===== src/rtl/clkgen_pkg.sv =====
// Shared constants and helpers for the clkgen_param divider family.
package clkgen_pkg;

   localparam int CLKGEN_MAX_STAGES = 8;
   localparam int CLKGEN_DEF_PRE_W  = 4;

   // Period of clk_div[stage] in clk8f cycles for a given prescale value.
   function automatic int unsigned clkgen_period(input int unsigned stage,
                                                 input int unsigned prescale);
      return (32'd1 << (stage + 32'd1)) * (prescale + 32'd1);
   endfunction

endpackage


===== src/rtl/clkgen_prescaler.sv =====
// Prescaler for clkgen_param: counts 0..pre_lat and emits a one-cycle tick.
// pre_lat only reloads at reset, resync or a tick, so prescale edits never cut an interval short.
module clkgen_prescaler
   import clkgen_pkg::*;
#(
   parameter int PRE_W = CLKGEN_DEF_PRE_W
) (
   input  logic             clk_i,
   input  logic             rst_ni,
   input  logic             en_i,
   input  logic             resync_i,
   input  logic [PRE_W-1:0] prescale_i,
   output logic             tick_o
);

   logic [PRE_W-1:0] pre_cnt_q, pre_cnt_d;
   logic [PRE_W-1:0] pre_lat_q, pre_lat_d;
   logic             at_end_s;

   // Next-state for the prescale counter and latched period.
   always_comb begin
      pre_cnt_d = pre_cnt_q;
      pre_lat_d = pre_lat_q;
      at_end_s  = (pre_cnt_q == pre_lat_q);
      if (resync_i) begin
         pre_cnt_d = '0;
         pre_lat_d = prescale_i;
      end else if (en_i && at_end_s) begin
         pre_cnt_d = '0;
         pre_lat_d = prescale_i;
      end else if (en_i) begin
         pre_cnt_d = pre_cnt_q + PRE_W'(1);
      end else begin
         pre_cnt_d = pre_cnt_q;
      end
   end

   // resync outranks en, so a tick is never issued while realigning.
   assign tick_o = en_i & ~resync_i & at_end_s;

   // State registers with synchronous active-low reset.
   always_ff @(posedge clk_i) begin
      if (!rst_ni) begin
         pre_cnt_q <= '0;
         pre_lat_q <= prescale_i;
      end else begin
         pre_cnt_q <= pre_cnt_d;
         pre_lat_q <= pre_lat_d;
      end
   end

endmodule


===== src/rtl/clkgen_param.sv =====
// Single-clock binary divider with per-stage strobes and a sticky lock flag.
// Optional CLKGEN_STROBE_EN: when undefined, rise_stb/fall_stb are tied to 0.
module clkgen_param
   import clkgen_pkg::*;
#(
   parameter int STAGES = 3,
   parameter int PRE_W  = CLKGEN_DEF_PRE_W
) (
   input  logic              clk8f,
   input  logic              reset,
   input  logic              en,
   input  logic              resync,
   input  logic [PRE_W-1:0]  prescale,
   output logic [STAGES-1:0] clk_div,
   output logic [STAGES-1:0] rise_stb,
   output logic [STAGES-1:0] fall_stb,
   output logic              locked
);

   logic              tick_s;
   logic [STAGES-1:0] div_q, div_d, div_inc_s;
   logic              locked_q, locked_d;

   clkgen_prescaler #(
      .PRE_W(PRE_W)
   ) u_pre (
      .clk_i     (clk8f),
      .rst_ni    (reset),
      .en_i      (en),
      .resync_i  (resync),
      .prescale_i(prescale),
      .tick_o    (tick_s)
   );

   assign div_inc_s = div_q + STAGES'(1);

   // Divider count and lock; lock sets on the first all-ones wrap.
   always_comb begin
      div_d    = div_q;
      locked_d = locked_q;
      if (resync) begin
         div_d    = '0;
         locked_d = 1'b0;
      end else if (tick_s) begin
         div_d    = div_inc_s;
         locked_d = locked_q | (&div_q);
      end else begin
         div_d    = div_q;
         locked_d = locked_q;
      end
   end

   // Divider and lock registers.
   always_ff @(posedge clk8f) begin
      if (!reset) begin
         div_q    <= '0;
         locked_q <= 1'b0;
      end else begin
         div_q    <= div_d;
         locked_q <= locked_d;
      end
   end

   assign clk_div = div_q;
   assign locked  = locked_q;

`ifdef CLKGEN_STROBE_EN
   logic [STAGES-1:0] rise_q, rise_d, fall_q, fall_d;

   // Edge strobes are registered on the tick edge, so they align with clk_div.
   always_comb begin
      rise_d = '0;
      fall_d = '0;
      if (resync) begin
         rise_d = '0;
         fall_d = '0;
      end else if (tick_s) begin
         rise_d = ~div_q & div_inc_s;
         fall_d = div_q & ~div_inc_s;
      end else begin
         rise_d = '0;
         fall_d = '0;
      end
   end

   // Strobe registers.
   always_ff @(posedge clk8f) begin
      if (!reset) begin
         rise_q <= '0;
         fall_q <= '0;
      end else begin
         rise_q <= rise_d;
         fall_q <= fall_d;
      end
   end

   assign rise_stb = rise_q;
   assign fall_stb = fall_q;
`else
   assign rise_stb = '0;
   assign fall_stb = '0;
`endif

endmodule

===== config.mk =====
export PLATFORM = asap7
export DESIGN_NAME = clkgen_param
export DESIGN_NICKNAME = d
export VERILOG_FILES = /design/src/rtl/clkgen_pkg.sv /design/src/rtl/clkgen_prescaler.sv /design/src/rtl/clkgen_param.sv
export SDC_FILE = /design/constraint.sdc
export NUM_CORES = 1
export LEC_CHECK = 0
export ABC_AREA = 1
export BUFFER_PORTS_ARGS = -buffer_cell BUFx2_ASAP7_75t_R
export CAP_MARGIN = 0
export CELL_PAD_IN_SITES_DETAIL_PLACEMENT = 1
export CELL_PAD_IN_SITES_GLOBAL_PLACEMENT = 1
export CORE_UTILIZATION = 46
export CORNER = TC
export DETAILED_ROUTE_END_ITERATION = 10
export HOLD_SLACK_MARGIN = 2.0
export PLACE_DENSITY = 0.87
export SYNTH_ARGS = -nofsm -noshare
export SYNTH_HDL_FRONTEND = slang
export SYNTH_SLANG_ARGS = --single-unit

===== constraint.sdc =====
# times in ps, capacitances in fF
create_clock -name clk8f -period 400 [get_ports clk8f]
set_clock_uncertainty 20 [all_clocks]
set_input_delay 40 -clock clk8f [delete_from_list [all_inputs] [get_ports clk8f]]
set_output_delay 40 -clock clk8f [all_outputs]
set_load 3 [all_outputs]

**After elaboration in Yosys (flattened, before gate mapping)**

Cells that the tools add are included.

- Equal/unequal tests: 2
- Bitwise logic cells: 5
- Mux-type cells: 3
- Add/subtract/negate cells: 2
- Reduce and logical (&&, ||, !) cells: 4

Operator list:

| kind | number |
|---|---|
| $mux W4 | 3 |
| $add A4 B1 Y4 const B | 1 |
| $eq A4 B4 Y1 | 1 |
| $add A3 B1 Y3 const B | 1 |
| $ne A3 B1 Y1 const B | 1 |
| $reduce_and A3 Y1 | 1 |
| $reduce_or A3 Y1 | 1 |
| $and A1 B1 Y1 | 2 |
| $not A1 Y1 | 2 |
| $reduce_or A2 Y1 | 1 |
| $logic_and A1 B1 Y1 | 1 |
| $or A1 B1 Y1 | 1 |

- Input port bits: 8
- Word-level logic and storage cells: 20
- Register bits after elaboration: 12
- Output and inout port bits: 10

**Logic depth before layout (Yosys ltp)**

Gate-level depths: netlist of the first run.

- Depth after elaboration: 5
- Depth in mapped cells: 7
- Gate-level depth less buffers: 6

**Hierarchy**

From an unflattened synthesis of the first run, not the netlist that was laid out.

- Cells, all modules: 86
- Area, all modules: 10.614 µm²

Modules (own cells, without submodules):

| module | times used | cells each | area each (µm²) | seq. area each (µm²) |
|---|---|---|---|---|
| clkgen_prescaler | 1 | 53 | 6.882 | 2.333 |
| clkgen_param | 1 | 33 | 3.732 | 1.166 |

**Least setup slack after synthesis of the first run**

No wires, ideal clock.

- Path kind: flip-flop to flip-flop
- Start: register u_pre.pre_cnt_q[1]
- End: register div_q[2], in the netlist clk_div[2]
- Setup time: 21.4 ps
- Slack: 163.5 ps
- Data required time: 358.6 ps
- Data arrival time: 195.0 ps
- Path buffers: 1
- Period minus slack after synthesis: 236.5 ps
- Cell stages (with the launch flop): 8
- Path through: DFFHQNx1 AND2x2 OAI21x1 NOR2x1 NAND2x2 BUFx12f OAI21x1 AOI21x1

- Longest elaborated chain between the ends: 2

Ends and longest elaborated chain:

| what | RTL line | source |
|---|---|---|
| start: declaration | clkgen_prescaler.sv:16 | `logic [PRE_W-1:0] pre_cnt_q, pre_cnt_d;` |
| start signal: assignment | clkgen_prescaler.sv:47 | `pre_cnt_q <= pre_cnt_d;` |
| $eq A4 B4 Y1 | clkgen_prescaler.sv:24 | `at_end_s = (pre_cnt_q == pre_lat_q);` |
| $and A1 B1 Y1 | clkgen_prescaler.sv:39 | `assign tick_o = en_i & ~resync_i & at_end_s;` |
| end signal: assignment | clkgen_param.sv:59 | `div_q <= div_d;` |
| end: declaration | clkgen_param.sv:21 | `logic [STAGES-1:0] div_q, div_d, div_inc_s;` |

No other way between the ends.
A chain may end at the register's enable or synchronous reset.

**Final worst setup path of the first run**

- Start: register u_pre.pre_cnt_q[1]
- End: register u_pre.pre_cnt_q[3]

- Longest elaborated chain between the ends: 3
- Elaborated cells on any way between the ends: 4
- Classes of those cells: 1 x add/sub; 1 x eq/ne; 2 x reduce/logical

Ends and longest elaborated chain:

| what |
|---|
| parallel branches: the longest is 3 deep, another holds $add A4 B1 Y4 |

Parallel ways; which one is timed is not known.

==> results.cfg, run 1 <==
[yosys]
syn_area_per_cell_um2 = 0.144
synth-seq-cells = 12
ys_seq_area_frac = 0.315
synthDistinctLibCells = 23
syn-instance-count = 77
synth_area_leader_cell = DFFHQNx1
syn_area_um2 = 11.1
synthTopCellsByArea = DFFHQNx1, AOI21x1, XOR2x2
ys_warn_count = 1
synth_top_area_frac = 0.315

[global_route]
grt_usage = 0.0503
grt_pass1_vias = 668
grt_pass1_wl_um = 296
overflow = 0
grt_max_degree = 13

[route]
via_count = 635
dr.pass1.iters = 3
routed_wl_um = 172
ant_nets = 0
post-route-drc-count = 0
vias_per_cell = 4.96
detail_route.wl_per_cell_um = 1.34
drt-initial-drc-count = 23

[finish]
fin_nets = 103
drive_gt1_frac = 0.426
antenna_cells = 0
areaGrowthSynthToFinish_pct = 17.4
fin_area_um2 = 13.1

[critical_path]
crit_fanout = 12
start_kind = register
ff2ff_path_depth = 6
crit_required_ps = 409
worstPathArrival_ps = 276
critPathKind = reg2reg
endpoint_kind = register

[pwr]
ir_drop_uv = 1920
pwr_density_cell_nw_per_um2 = 5870
switchingPower_uw = 21.8
seqPwrFrac = 0.497
switching_share = 0.284
pwr-share-clk = 0.318
pwr-share-comb = 0.185
p_int_uw = 55.0
p_leak_uw = 0.00999

[floorplanning]
rows = 17
die_x_um = 6.92
die-area_um2 = 47.8
ios = 18
core_area_um2 = 22.3
die_y_um = 6.92
initial_core_util = 0.499

[clock_tree]
postCtsHoldBufs = 4
cts-root-buf = BUFx2
cts_num_sinks = 12
postCtsSetupRepairBufs = 0
clock_latency_ps = 42
path_clk_slew_ps = 23
cts_buffers = 3
post_cts_resized = 0
cts-htree-levels = 1
cts_max_path_buffers = 2
cts_tree = built

[job]
maxCapViolCount = 0

[place]
placed_cell_area_um2 = 12.4
dpl.hpwl_um = 148
portBuffers = 11
gp_congestion = 0.494

[sta]
setup_viol = 0
fin_crit_sh = 0.667
hold_viol = 0
hold_ws_ps = 9.07
timing.fmax_mhz = 3750
period_needed_ps = 267
maxSlewViolCount = 0
worst_pin_slew_ps = 65.1
setup_tns_ps = 0
rsz0062_at_grt = no
max_slew_margin = 0.797

[hold_path]
min_path_cells = 3
worstHoldPathType = in2reg

[status]
outcome = completed
-- layout by cell type (no fill, tap or decap) --
master / n
DFFHQNx1: 12
OA21x2: 1
NAND2x2: 2
XNOR2x1: 1
OR4x1: 1
INVx1: 6
AOI21x1: 8
OAI21x1: 4
NOR3x1: 3
NOR2x2: 3
INVx2: 2
NAND3x1: 4
BUFx2: 18
TIELOx1: 6
NOR2x1: 7
AND2x2: 2
AND3x1: 1
XNOR2x2: 2
AND2x6: 1
NAND2x1: 1
BUFx4f: 1
AND3x4: 3
XOR2x2: 5
-- worst paths after layout --
| kind | startpoint | endpoint | slack (ps) |
|---|---|---|---|
| worst max-delay path | u_pre.pre_cnt_q[1]$_SDFFE_PP0P_ | u_pre.pre_cnt_q[3]$_SDFFE_PP0P_ | 133 |
| worst min-delay path | resync | clk_div[1]$_SDFFE_PP0P_ | 9 |
| worst max register to register | u_pre.pre_cnt_q[1]$_SDFFE_PP0P_ | u_pre.pre_cnt_q[3]$_SDFFE_PP0P_ | 133 |
| worst min register to register | locked$_SDFFE_PP0P_ | locked$_SDFFE_PP0P_ | 33 |
-- stage by stage --
step | worst slack (ps) | power [µW] | util | cells
after global placement | 137 | 52.8 | 0.558 | 120
after CTS | 129 | 77.0 | 0.586 | 128
final | 133 | 76.7 | 0.586 | 128
after global routing | 121 | 79.3 | 0.586 | 128
after floorplan | 164 | 51.8 | - | 82
after detailed placement | 130 | 53.1 | 0.558 | 120
-- worst max-delay path: stages (launching register included) --
cell and delay [ps]:
DFFHQNx1 71, AND2x2 33, OAI21x1 18, NOR2x1 20, NAND2x2 36, NAND2x1 36, NOR2x1 17
-- state kept, by name (all words and copies together) (netlist names) --
signal	flops
locked	1
u_pre.pre_cnt_q	4
u_pre.pre_lat_q	4
clk_div	3
-- layout make-up --
| type | instances | area (µm²) |
|---|---|---|
| clock buffer | 4 | 0.335 |
| fill | 172 | 9.24 |
| inverter | 8 | 0.379 |
| multi-input combinational | 49 | 6.50 |
| sequential | 12 | 3.50 |
| tap | 34 | 0.991 |
| tie | 6 | 0.262 |
| timing repair buffer | 15 | 1.09 |
-- synth_stat cells --
library cell and count:
AND2x2 2, AND2x6 1, AND3x1 1, AND3x4 3, AOI21x1 8, BUFx12f 1
BUFx2 6, DFFHQNx1 12, INVx1 6, INVx2 2, NAND2x1 1, NAND2x2 2
NAND3x1 4, NOR2x1 7, NOR2x2 3, NOR3x1 3, OA21x2 1, OAI21x1 4
OR4x1 1, TIELOx1 1, XNOR2x1 1, XNOR2x2 2, XOR2x2 5
-- metal layers --
metal / routed length (µm) / global-route usage
M4: 12 / 0.0326
M3: 82 / 0.0975
M2: 67 / 0.0925
M5: 9 / 0.0245
M7: 0 / 0
M6: 0 / 0
-- power groups by stage --
stage | Sequential, µW | Clock, µW | Combinational [µW]
global placement | 39.5 | 0 | 13.3
floorplan | 39.3 | 0 | 12.5
global route | 38.2 | 26.3 | 14.8
detailed placement | 39.6 | 0 | 13.5
CTS | 38.2 | 24.6 | 14.2
finish | 38.1 | 24.4 | 14.2
-- logic make-up after synthesis --
group                     after synthesis  synth area share
other                                   1           0.00393
and+or+nand+nor                        28             0.333
buffers and inverters                  15            0.0970
xor gates and xnor gates                8             0.117
AOI/OAI and AO/OA                      13             0.135
DFF                                    12             0.315
Note: power is estimated with default switching activity, not from simulation.
==> run 2, diff against run 1 <==
CORE_UTILIZATION = 42   (was 46)
PLACE_DENSITY = 0.81   (was 0.87)
clock period = 250 ps   (was 400 ps; I/O delays follow)
==> results.cfg, run 2 (synthesis results as in run 1) <==
[floorplanning]
die-area_um2 = 51.1
die_y_um = 7.15
die_x_um = 7.15
core_area_um2 = 24.7
initial_core_util = 0.451
ios = 18
rows = 18

[critical_path]
r2r_setup_slack_ps = 10
crit_buf_inv = 2
cp_top_family = simple AND/OR/NAND/NOR gates
crit_slowest_cell = DFFHQNx1
crit_path_end = u_pre.pre_lat_q[1]$_DFFE_PP_
endpoint_kind = register
crit_fanout = 6
startpoint = u_pre.pre_cnt_q[3]$_SDFFE_PP0P_
r2r-end = u_pre.pre_lat_q[1]$_DFFE_PP_
critPathKind = reg2reg
r2r-start = u_pre.pre_cnt_q[3]$_SDFFE_PP0P_
ff2ff_path_depth = 7
worstPathArrival_ps = 258
cp.depth = 7
crit_required_ps = 268
crit_top_cell = NAND2x2
crit_path_max_incr_delay_ps = 62
cp_cell_sequence = XNOR2x2, NAND2x2, INVx2, NAND2x2, BUFx3, AND3x4, NOR2x2
start_kind = register

[clock_tree]
clock_latency_ps = 40
cts-htree-levels = 1
path_clk_slew_ps = 22
cts_tree = built
cts_max_path_buffers = 2
post_cts_resized = 0
cts_num_sinks = 12
cts_buffers = 3
cts-root-buf = BUFx2

[sta]
setup_viol = 0
max_slew_margin = 0.801
rsz0062_at_grt = no
timing.fmax_mhz = 4170
worst_pin_slew_ps = 63.7
hold_ws_ps = 2.86
fin_crit_sh = 0.958
period_needed_ps = 240
setup_tns_ps = 0
maxSlewViolCount = 0
hold_viol = 0

[place]
place_inst = 126
portBuffers = 11
dpl.hpwl_um = 148
gp_congestion = 0.471

[global_route]
grtUsagem4 = 0.0248
grt_busiest_layer = M3
grt_usage = 0.0491
grt_pass1_wl_um = 317
grtUsagem2 = 0.0935
overflow = 0
grt_pass1_vias = 744
global_route.usage.m3 = 0.103
grt_max_degree = 11

[finish]
drive_gt1_frac = 0.471
final_cell_mix = BUFx2, DFFHQNx1, AOI21x1
fin_cells = 138
fillCellCount = 182
areaGrowthSynthToFinish_pct = 23.5
fin_nets = 112
antenna_cells = 0
final_common_cell = BUFx2

[route]
ant_nets = 0
routed_wl_um = 181
detail_route.wl_per_cell_um = 1.31
post-route-drc-count = 0
vias_per_cell = 4.88
dr.pass1.iters = 2
via_count = 674
drt-initial-drc-count = 11

[status]
outcome = completed

[pwr]
power.total_uw = 116
pwr_density_cell_nw_per_um2 = 8470
ir_drop_uv = 3610
p_leak_uw = 0.0110

[job]
maxCapViolCount = 0

[hold_path]
worstHoldPathType = in2reg
[run 2: routing by layer]
metal / vias up / wire length, µm
M1: 284 / -
M2: 350 / 69
M3: 31 / 91
M4: 9 / 14
M5: 0 / 7
M6: 0 / 0
M7: - / 0
[run 2: worst register-to-register path: cells and delay by family (launching register included)]
family        cells  stage delay (ps)
xor+xnor          1               43
simple gates      4               73
buf+inv           2               40
flops             1               62
[run 2: final cells by class]
class	instances	area, µm²	area share
Multi-Input combinational cell	49	6.50	0.473
Sequential cell	12	3.50	0.255
Timing Repair Buffer	24	1.82	0.133
Tap cell	36	1.05	0.0764
Inverter	8	0.379	0.0276
Tie cell	6	0.262	0.0191
Clock buffer	3	0.219	0.0159
[run 2: how the worst min path moves through the flow]
stage | startpoint | to | slack, ps | cells after the start
3_5_place_dp | prescale[3] | u_pre.pre_lat_q[3]$_DFFE_PP_ | 31 | 3
5_1_grt | prescale[2] | u_pre.pre_lat_q[2]$_DFFE_PP_ | 3 | 4
6_report | prescale[2] | u_pre.pre_lat_q[2]$_DFFE_PP_ | 3 | 4
3_3_place_gp | prescale[0] | u_pre.pre_lat_q[0]$_DFFE_PP_ | 31 | 3
4_1_cts | prescale[2] | u_pre.pre_lat_q[2]$_DFFE_PP_ | 2 | 4
2_1_floorplan | prescale[3] | u_pre.pre_lat_q[3]$_DFFE_PP_ | 10 | 2
[run 2: what timing repair did]
action,in CTS,in global routing
endpoints found under the hold margin,8,0
hold buffers,8,0
setup endpoints to repair,0,2
setup buffers,0,1
[run 2: through the flow]
step,util,instance area (µm²),setup slack [ps]
2_1_floorplan,-,11.3,13.5
3_3_place_gp,0.521,12.8,13.5
4_1_cts,0.553,13.6,10.3
5_1_grt,0.557,13.7,0.260
3_5_place_dp,0.521,12.8,9.76
6_report,0.557,13.7,10.4
[run 2: where the power goes]
part	internal, µW	switching [µW]	leakage (µW)	total, µW
sequential	58.6	1.95	0.00267	60.6
combinational	11.7	13.9	0.00812	25.6
clock	12.4	17.7	0.000205	30.1
total	82.8	33.5	0.0110	116
==> run 3, diff against run 2 <==
ABC_CLOCK_PERIOD_IN_PS = 250   (was default)
CORE_ASPECT_RATIO = 1.25   (was default)
==> results.cfg, run 3 (synthesis results as in run 1) <==
[clock_tree]
postCtsHoldBufs = 10
post_cts_resized = 0
cts_buffers = 3
cts-root-buf = BUFx2
cts-htree-levels = 1
clock_latency_ps = 41
postCtsSetupRepairBufs = 0
cts_max_path_buffers = 2
path_clk_slew_ps = 24
cts_tree = built
cts_num_sinks = 12

[sta]
period_needed_ps = 238
rsz0062_at_grt = no
fin_crit_sh = 0.952
setup_tns_ps = 0
worst_pin_slew_ps = 63.2
timing.fmax_mhz = 4200
max_slew_margin = 0.802
setup_viol = 0
maxSlewViolCount = 0
hold_viol = 0

[finish]
fin_area_um2 = 14.1
fin_util = 0.548
antenna_cells = 0
fillCellCount = 195
drive_gt1_frac = 0.481
fin_nets = 113
final_common_cell = BUFx2
areaGrowthSynthToFinish_pct = 26.6
final_cell_mix = BUFx2, DFFHQNx1, AOI21x1

[route]
post-route-drc-count = 0
ant_nets = 0
m2Wirelength_um = 60
drt-initial-drc-count = 1
dr.pass1.iters = 2
vias_per_cell = 4.50
m3_wirelength_um = 90
dr_wl_m4_um = 11
routed_wl_um = 174
detail_route.wl_per_cell_um = 1.19
via_count = 657

[critical_path]
crit_top_cell = NOR2x1
worstPathArrival_ps = 256
endpoint_kind = register
crit_fanout = 7
crit_slowest_cell = DFFHQNx1
crit_path_max_incr_delay_ps = 64
cp_cell_sequence = AND2x2, OAI21x1, NOR2x1, NAND2x2, BUFx3, AND3x1, NOR2x1
crit_required_ps = 268
startpoint = u_pre.pre_lat_q[1]$_DFFE_PP_
start_kind = register
r2r-start = u_pre.pre_lat_q[1]$_DFFE_PP_
critPathKind = reg2reg

[floorplanning]
die_x_um = 6.60
die-area_um2 = 51.2
die_y_um = 7.75
initial_core_util = 0.433
core_area_um2 = 25.7
rows = 21
ios = 18

[job]
maxCapViolCount = 0

[pwr]
pwr_density_cell_nw_per_um2 = 8860
ir_drop_uv = 3110
power.total_uw = 125
p_leak_uw = 0.0112

[global_route]
grt_pass1_vias = 705
grt_usage = 0.0478
grt_pass1_wl_um = 301
overflow = 0
grt_max_degree = 11

[place]
gp_congestion = 0.466
portBuffers = 11
dpl.hpwl_um = 140
placed_cell_area_um2 = 13.0

[hold_path]
worstHoldPathType = in2reg
min_from = resync

[status]
outcome = completed
run 3: final timing paths:
check / endpoint / slack [ps] / depth (start not counted)
setup / recovery: u_pre.pre_lat_q[3]$_DFFE_PP_ / 12 / 7
hold / removal: clk_div[1]$_SDFFE_PP0P_ / 11 / 4
setup reg to reg: u_pre.pre_lat_q[3]$_DFFE_PP_ / 12 / 7
hold reg to reg: locked$_SDFFE_PP0P_ / 34 / 1
run 3: area by class of cell:
type                    instances  area (µm²)  share of cell area
repair buffers                 25        1.88               0.134
well taps                      42        1.22              0.0870
tie cells                       6       0.262              0.0186
multi-input cells              49        6.50               0.462
flip-flops and latches         12        3.50               0.248
inverters                       8       0.379              0.0269
clock buffers                   4       0.335              0.0238
run 3: critical path, delay by kind of cell (launching register included):
family                 cells  cell delay (ps)
AND/OR/NAND/NOR            5              104
buffers and inverters      1               28
flip-flops                 1               64
AO/OA/AOI/OAI              1               18
run 3: stage by stage:
| stage | setup WS (ps) | instances | hold slack, ps |
|---|---|---|---|
| after detailed placement | 12.3 | 132 | 30.0 |
| after global placement | 17.2 | 132 | 29.7 |
| after CTS | 10.7 | 146 | 11.1 |
| final | 11.9 | 146 | 11.0 |
| after floorplan | 13.5 | 82 | 10.3 |
| after global routing | 4.01 | 146 | 12.5 |
run 3: layer usage:
metal	up-vias	GRT usage	share of wire
M7	-	0	0
M6	0	0	0
M5	0	0.0285	0.075
M4	13	0.0226	0.063
M3	23	0.0937	0.52
M2	335	0.0904	0.34
M1	286	-	-
run 3: report_power, final:
group,switching (µW),internal (µW)
clock network,19.3,19.6
registers,1.93,58.5
logic,13.8,11.6
